### src/rtl/dmem_arbiter.sv
// Round-robin arbiter sharing one single-port data memory between the CPU data port (0)
// and a secondary master (1). One access cycle per grant, registered read data and ready.
module dmem_arbiter #(
  parameter int unsigned ADDR_W = 32,
  parameter int unsigned DATA_W = 32
) (
  input  logic              clk,
  input  logic              reset,
  input  logic              req0,
  input  logic              we0,
  input  logic [ADDR_W-1:0] addr0,
  input  logic [DATA_W-1:0] wdata0,
  input  logic              req1,
  input  logic              we1,
  input  logic [ADDR_W-1:0] addr1,
  input  logic [DATA_W-1:0] wdata1,
  output logic              ready0,
  output logic [DATA_W-1:0] rdata0,
  output logic              ready1,
  output logic [DATA_W-1:0] rdata1,
  output logic              mem_read,
  output logic              mem_write,
  output logic [ADDR_W-1:0] mem_addr,
  output logic [DATA_W-1:0] mem_wdata,
  input  logic [DATA_W-1:0] mem_rdata,
  output logic              busy,
  output logic              owner
);

  typedef enum logic [1:0] {
    StIdle   = 2'd0,
    StAccess = 2'd1,
    StResp   = 2'd2
  } state_e;

  state_e              r_state;
  logic                r_last_grant;
  logic                r_owner;
  logic                r_we_l;
  logic [ADDR_W-3:0]   r_word_l;
  logic [DATA_W-1:0]   r_wdata_l;
  logic                r_mem_read;
  logic                r_mem_write;
  logic                r_ready0;
  logic                r_ready1;
  logic [DATA_W-1:0]   r_rdata0;
  logic [DATA_W-1:0]   r_rdata1;

  logic                w_any_req;
  logic                w_grant;
  logic                w_we;
  logic [ADDR_W-1:0]   w_addr;
  logic [DATA_W-1:0]   w_wdata;
  logic                w_unused_addr_lsbs;

  // On a tie the port that did not win last time goes next; a lone request always wins.
  always_comb begin
    w_any_req = req0 | req1;
    w_grant   = 1'b0;
    if (req0 && req1) begin
      w_grant = ~r_last_grant;
    end else begin
      w_grant = req1;
    end
    w_we    = w_grant ? we1    : we0;
    w_addr  = w_grant ? addr1  : addr0;
    w_wdata = w_grant ? wdata1 : wdata0;
  end

  // Memory is word addressed; byte offsets are dropped at the latch.
  assign w_unused_addr_lsbs = ^{addr0[1:0], addr1[1:0]};

  always_ff @(posedge clk) begin
    if (reset) begin
      r_state      <= StIdle;
      r_last_grant <= 1'b1;
      r_owner      <= 1'b0;
      r_we_l       <= 1'b0;
      r_word_l     <= '0;
      r_wdata_l    <= '0;
      r_mem_read   <= 1'b0;
      r_mem_write  <= 1'b0;
      r_ready0     <= 1'b0;
      r_ready1     <= 1'b0;
      r_rdata0     <= '0;
      r_rdata1     <= '0;
    end else begin
      r_mem_read  <= 1'b0;
      r_mem_write <= 1'b0;
      r_ready0    <= 1'b0;
      r_ready1    <= 1'b0;
      unique case (r_state)
        StIdle: begin
          if (w_any_req) begin
            r_owner      <= w_grant;
            r_last_grant <= w_grant;
            r_we_l       <= w_we;
            r_word_l     <= w_addr[ADDR_W-1:2];
            r_wdata_l    <= w_wdata;
            r_mem_read   <= ~w_we;
            r_mem_write  <= w_we;
            r_state      <= StAccess;
          end
        end
        StAccess: begin
          if (!r_we_l) begin
            if (r_owner) begin
              r_rdata1 <= mem_rdata;
            end else begin
              r_rdata0 <= mem_rdata;
            end
          end
          if (r_owner) begin
            r_ready1 <= 1'b1;
          end else begin
            r_ready0 <= 1'b1;
          end
          r_state <= StResp;
        end
        StResp: begin
          r_state <= StIdle;
        end
        default: begin
          r_state <= StIdle;
        end
      endcase
    end
  end

  assign mem_read  = r_mem_read;
  assign mem_write = r_mem_write;
  assign mem_addr  = {r_word_l, 2'b00};
  assign mem_wdata = r_wdata_l;
  assign ready0    = r_ready0;
  assign ready1    = r_ready1;
  assign rdata0    = r_rdata0;
  assign rdata1    = r_rdata1;
  assign busy      = (r_state != StIdle);
  assign owner     = r_owner;

  // Invariants: strobes only in ACCESS, never both; ready only in RESP, never both.
  a_strobe_excl : assert property (@(posedge clk) !(mem_read && mem_write));
  a_strobe_state : assert property (@(posedge clk)
    (mem_read || mem_write) |-> (r_state == StAccess));
  a_ready_excl : assert property (@(posedge clk) !(ready0 && ready1));
  a_ready_state : assert property (@(posedge clk)
    (ready0 || ready1) |-> (r_state == StResp));

endmodule

### config.mk
export PLATFORM = ihp-sg13g2
export DESIGN_NAME = dmem_arbiter
export DESIGN_NICKNAME = d
export VERILOG_FILES = /design/src/rtl/dmem_arbiter.sv
export SDC_FILE = /design/constraint.sdc
export NUM_CORES = 1
export LEC_CHECK = 0
export BUFFER_PORTS_ARGS = -buffer_cell sg13g2_buf_2
export CAP_MARGIN = 20
export CORE_ASPECT_RATIO = 0.75
export CORE_MARGIN = 20
export CORE_UTILIZATION = 55
export CTS_CLUSTER_SIZE = 8
export DETAILED_ROUTE_END_ITERATION = 10
export PLACE_DENSITY = 0.88
export SLEW_MARGIN = 5
export SYNTH_ARGS = -nofsm -noshare
export SYNTH_HDL_FRONTEND = slang
export SYNTH_SLANG_ARGS = --single-unit
export TNS_END_PERCENT = 10
### constraint.sdc
create_clock -name clk -period 2.73 [get_ports clk]
set_input_delay 0.273 -clock clk [delete_from_list [all_inputs] [get_ports clk]]
set_output_delay 0.273 -clock clk [all_outputs]
set_load 0.005 [all_outputs]
==> results of run 1 <==
how the worst max path moves through the flow:
stage | from | end | slack, ps | cells after the start
final | r_state[0] | busy | 990 | 6
after global routing | r_state[0] | busy | 900 | 6
after floorplan | req1 | mem_wdata[0] | 1780 | 6
after detailed placement | req1 | r_word_l[15] | 1040 | 9
after global placement | req1 | r_word_l[13] | 1110 | 9
after CTS | r_state[0] | busy | 1000 | 6
critical path, cell delays in order (launching register included):
cell      delay (ps)
dfrbpq_1         200
nor2_2            70
inv_2             80
buf_1            190
buf_1            200
buf_1            220
buf_2            140
area by class of cell:
cell class              count  area (um2)  area share [%]
multi-input cells         434        5230            28.7
flip-flops and latches    135        6610            36.3
tie cells                 137         994            5.45
repair buffers            405        3470            19.0
clock inverters             7        38.1           0.209
inverters                  68         383            2.10
clock buffers              49        1500            8.25
flip-flops by register name (all words and copies together), names as in the netlist, 2 cells and up:
register and count:
r_word_l 30, r_state 2, rdata1 32, mem_wdata 32, rdata0 32
metal layers:
metal | wire length (um) | global-route usage (%)
Metal5 | 202 | 0.200
Metal4 | 1450 | 0.427
Metal3 | 14800 | 18.3
Metal2 | 18200 | 30.4
cells by family after synthesis:
kind of cell / synth area share [%]
AND/OR/NAND/NOR: 12.4
buffers and inverters: 9.40
multiplexers: 8.90
flip-flops: 50.5
other: 0.111
AO/OA/AOI/OAI: 18.7
metrics by stage:
step                      setup WS, ps  util (%)
after floorplan                   1780         -
after global placement            1110      73.1
after detailed placement          1040      73.1
after CTS                          997      79.9
after global routing               903      79.9
final                              993      79.9
cell usage in the layout, fill, tap and decap left out, types with 2 or more instances in the layout:
cell / instances
a21oi_1: 3
a221oi_1: 126
and2_1: 65
buf_1: 111
buf_16: 16
buf_2: 294
buf_8: 33
dfrbpq_1: 135
inv_1: 72
inv_4: 2
mux2_1: 62
mux2_2: 2
nand2_1: 2
nor2_1: 3
nor2b_1: 96
o21ai_1: 65
tiehi: 135
tielo: 2
power breakdown:
part	internal, uW	switching, uW	total (uW)
registers	2870	48.9	2910
logic	308	346	654
clock network	1740	721	2460
==> impl_metrics.toml, run 1 <==
[die]
fp-row-count = 34
die_h_um = 174
die_w_um = 218
nWellTaps = 0
die_area_um2 = 37900
design.core.area_um2 = 22800
start_util_pct = 57.3
io_pins = 300

[outcome]
violations = "max-fanout violations"
status = "finished with violations"

[synthesis]
ys_seq_area_share_pct = 50.5
synthFlopType = "dfrbpq_1"
yosysTopAreaCell = "dfrbpq_1"
synthCells = 722
synthTopCellsByArea = "dfrbpq_1 51%, a221oi_1 14%, mux2_1 8.6%"
yosys_warnings = 1
ys_types = 29
synth_area_um2 = 13100
ys_seq_elements = 135
synth_common_cells = "135 x dfrbpq_1, 126 x a221oi_1, 96 x nor2b_1"
yosysMostFrequentCell = "dfrbpq_1"
syn_area_per_cell_um2 = 18.1
synth_top_area_share_pct = 50.5

[global_route]
grt.total_usage_pct = 12.0
grt_pass1_vias = 7258
grt_max_degree = 17
overflow = 0
grt_pass1_wl_um = 52500
antenna_found_initial = 0

[cells_and_area]
num_antenna_cells = 0
nNetsFinal = 1396
areaGrowthSynthToFinish_pct = 39.3
final_area_um2 = 18200
fillers = 886
stdcell_count = 1235
drive_gt1_share_pct = 28.4

[cts]
clkLatencyLatePin_ps = 360
cts_max_level = 5
cts_buffer_depth = 3
cts_sinks = 135
clkTransAtPathRegs_ps = 30
cts_buffers = 49
cts_resized = 0
postCtsHoldBufs = 0
ctsRootBufferMaster = "buf_8"
cts_setup_buffers = 0
cts_tree = "built"

[critical_path]
cp_max_fo = 8
worst_setup_path_end_kind = "output pin"
worstSetupStartpointType = "flip-flop"
critPathKind = "reg -> out"
critPathRequiredTime_ps = 2460
r2r_setup_slack_ps = 1240
r2r_start = "r_state[1]"
rr_worst_depth = 6
timing.rr.end = "rdata1[25]"
cp.arrival_ps = 1460

[worst_hold_path]
hold_end = "mem_wdata[9]"
worstHoldStart = "wdata0[9]"
min_path_cells = 3
worst_hold_path_type = "in -> reg"

[timing]
worst_pin_slew_ps = 321
drv_fanout = 1
fin_crit_ps = 1740
max_freq_mhz = 576
rsz0062_at_grt = "no"
setup_tns_ps = 0
setup_violations = 0
finClkSkew_ps = 7.97
slew_viol_final = 0
whs_ps = 97.9
finalCritPeriodShare_pct = 63.6
slew_headroom_pct = 87.2
finalHoldViolCount = 0

[detailed_routing]
ant_nets = 0
drt-total-wl_um = 34600
wl_per_cell_um = 28.0
first_pass_iters = 4
drt_iter0_markers = 420
routed_via_density = 5.64
vias = 6970
drc = 0

[pwr]
leakagePower_uw = 0.436
power_uw = 6030
power_density_nw_per_um2 = 331
irDropWorstVdd_uv = 8120

[placed_design]
place_area_um2 = 16700
gp_congestion = 0.605
place_hpwl_um = 27400
port-buffer-count = 293
dp_cells = 1179

[run]
cap_violations = 0
Note: power is estimated with default switching activity, not from simulation.
==> run 2: changes to the inputs <==
Settings changed: ABC_AREA from default to 1, CORE_UTILIZATION 55 to 52, PLACE_DENSITY 0.88 to 0.83.
Clock period 2.73 ns to 1.7 ns, I/O delays scaled along.
==> run 2 against run 1 <==
  * The flow still finishes with violations (max-fanout violations)
  * Utilization shrank 6.1 points
  * Area after synthesis grew 5.7%
  * Synthesized cell count grew 25%
  * Total power grew 66%
  * Highest routed layer unchanged
==> impl_metrics.toml, run 2 <==
[cts]
cts_resized = 0
cts_tree = "built"
ctsRootBufferMaster = "buf_8"
cts_buffers = 49
cts_sinks = 135
cts_buffer_depth = 3
clkTransAtPathRegs_ps = 20
cts_max_level = 5
clkLatencyLatePin_ps = 360

[timing]
max_freq_mhz = 701
drv_fanout = 1
finalCritPeriodShare_pct = 83.9
setup_tns_ps = 0
finClkSkew_ps = 2.80
worst_pin_slew_ps = 328
slew_viol_final = 0
fin_crit_ps = 1430
slew_headroom_pct = 86.9
whs_ps = 32.6
rsz0062_at_grt = "no"
finalHoldViolCount = 0
setup_ws_ps = 273
setup_violations = 0

[cells_and_area]
nNetsFinal = 1583
final_cell_mix = "301 x buf_2, 196 x nand2_1, 135 x dfrbpq_1, 135 x tiehi, 130 x nand3_1"
postLayoutCoreUtil_pct = 73.8
final_common_cell = "buf_2"
num_antenna_cells = 0
final_area_um2 = 18900
drive_gt1_share_pct = 33.8
areaGrowthSynthToFinish_pct = 36.7

[die]
design.core.area_um2 = 25600
die_h_um = 181
die_area_um2 = 41400
nWellTaps = 0
start_util_pct = 54.0
fp-row-count = 36
io_pins = 300
die_w_um = 228

[detailed_routing]
ant_nets = 0
vias = 7138
wl_per_cell_um = 24.5
drt-total-wl_um = 34800
drt_iter0_markers = 325
routed_via_density = 5.02
drc = 0
first_pass_iters = 5

[synthesis]
yosysTopAreaCell = "dfrbpq_1"
syn_area_per_cell_um2 = 15.4
ys_seq_area_share_pct = 47.8
synthCells = 900
ys_seq_elements = 135
synth_common_cells = "196 x nand2_1, 135 x dfrbpq_1, 130 x nand3_1"
yosysMostFrequentCell = "nand2_1"
ys_types = 24
yosys_warnings = 1
synth_area_um2 = 13800
synth_top_area_share_pct = 47.8
synthFlopType = "dfrbpq_1"
synthTopCellsByArea = "dfrbpq_1 48%, nand2_1 10%, nand3_1 8.5%"

[global_route]
overflow = 0
antenna_found_initial = 0
grt_max_degree = 17
grt_pass1_wl_um = 52100
grt_pass1_vias = 7560
grt.total_usage_pct = 11.0

[critical_path]
critPathRequiredTime_ps = 1950
cp_common_cell = "buf_1"
cp_max_fo = 8
cp_top_family = "buffers and inverters"
critPathBufInv = 4
worst_setup_path_end_kind = "flip-flop"
max_stage_delay_ps = 260
path_cells = "inv_4 > nor3_2 > buf_2 > buf_1 > buf_1 > nand3_1 > nand2_1 > nor2b_2"
cp.arrival_ps = 1680
cpMaxStageDelayCell = "nor3_2"
worstSetupStartpointType = "flip-flop"
critPathKind = "reg -> reg"

[worst_hold_path]
worst_hold_path_type = "in -> reg"

[placed_design]
pre_cts_ws_ps = 294
gp_congestion = 0.617
place_area_um2 = 17300
place_hpwl_um = 28200
port-buffer-count = 293

[outcome]
violations = "max-fanout violations"
status = "finished with violations"

[pwr]
irDropWorstVdd_uv = 9860
leakagePower_uw = 0.556
power_density_nw_per_um2 = 529

[run]
cap_violations = 0
## run 2: metrics by stage
step / std cells / power (uW)
3_3_place_gp: 1365 / 6030
2_1_floorplan: 1035 / 5600
3_5_place_dp: 1365 / 6070
6_report: 1422 / 10000
5_1_grt: 1422 / 10400
4_1_cts: 1422 / 10000
## run 2: area by class of cell
| cell class | count | area, um2 |
|---|---|---|
| Multi-Input combinational cell | 654 | 6020 |
| Sequential cell | 135 | 6610 |
| Clock inverter | 7 | 38.1 |
| Clock buffer | 49 | 1500 |
| Tie cell | 137 | 994 |
| Fill cell | 1221 | 6700 |
| Inverter | 37 | 209 |
| Timing Repair Buffer | 403 | 3530 |
## run 2: final timing paths
| path | startpoint | to | slack (ps) | cells after the start |
|---|---|---|---|---|
| worst min register to register | r_last_grant | r_last_grant | 310 | 2 |
| worst max register to register | r_state[0] | rdata0[11] | 270 | 8 |
| worst max-delay path | r_state[0] | rdata0[11] | 270 | 8 |
| worst min-delay path | we0 | mem_read | 30 | 4 |
## run 2: per-layer routing
layer	part of all wire [%]	global-route usage (%)	wire, um	vias to the layer above
Metal1	-	-	-	3851
Metal2	53	27.0	18300	3153
Metal3	44	17.6	15400	132
Metal4	2.9	0.283	998	2
Metal5	0.14	0	48	-
## run 2: logic make-up (layout without fill, tap and decap cells)
group / after synthesis / after routing / synth area share (%)
buf+inv: 109 / 496 / 8.58
flops: 135 / 135 / 47.8
other cells: 2 / 137 / 0.105
compound gates: 64 / 64 / 4.20
simple gates: 590 / 590 / 39.3
## run 2: tightest hold or removal path, cell delays in order
cell	delay, ps
buf_2	50
nand2_1	50
nand2_1	50
nor2b_1	30
## run 2: report_power, final
part | internal [uW] | total (uW) | switching [uW]
logic | 656 | 1310 | 651
clock network | 2800 | 3950 | 1150
registers | 4650 | 4750 | 94.4
## run 2: timing repair
item	in CTS	in global routing
hold buffers	1	0
setup buffers	0	0
endpoints found under the hold margin	3	0
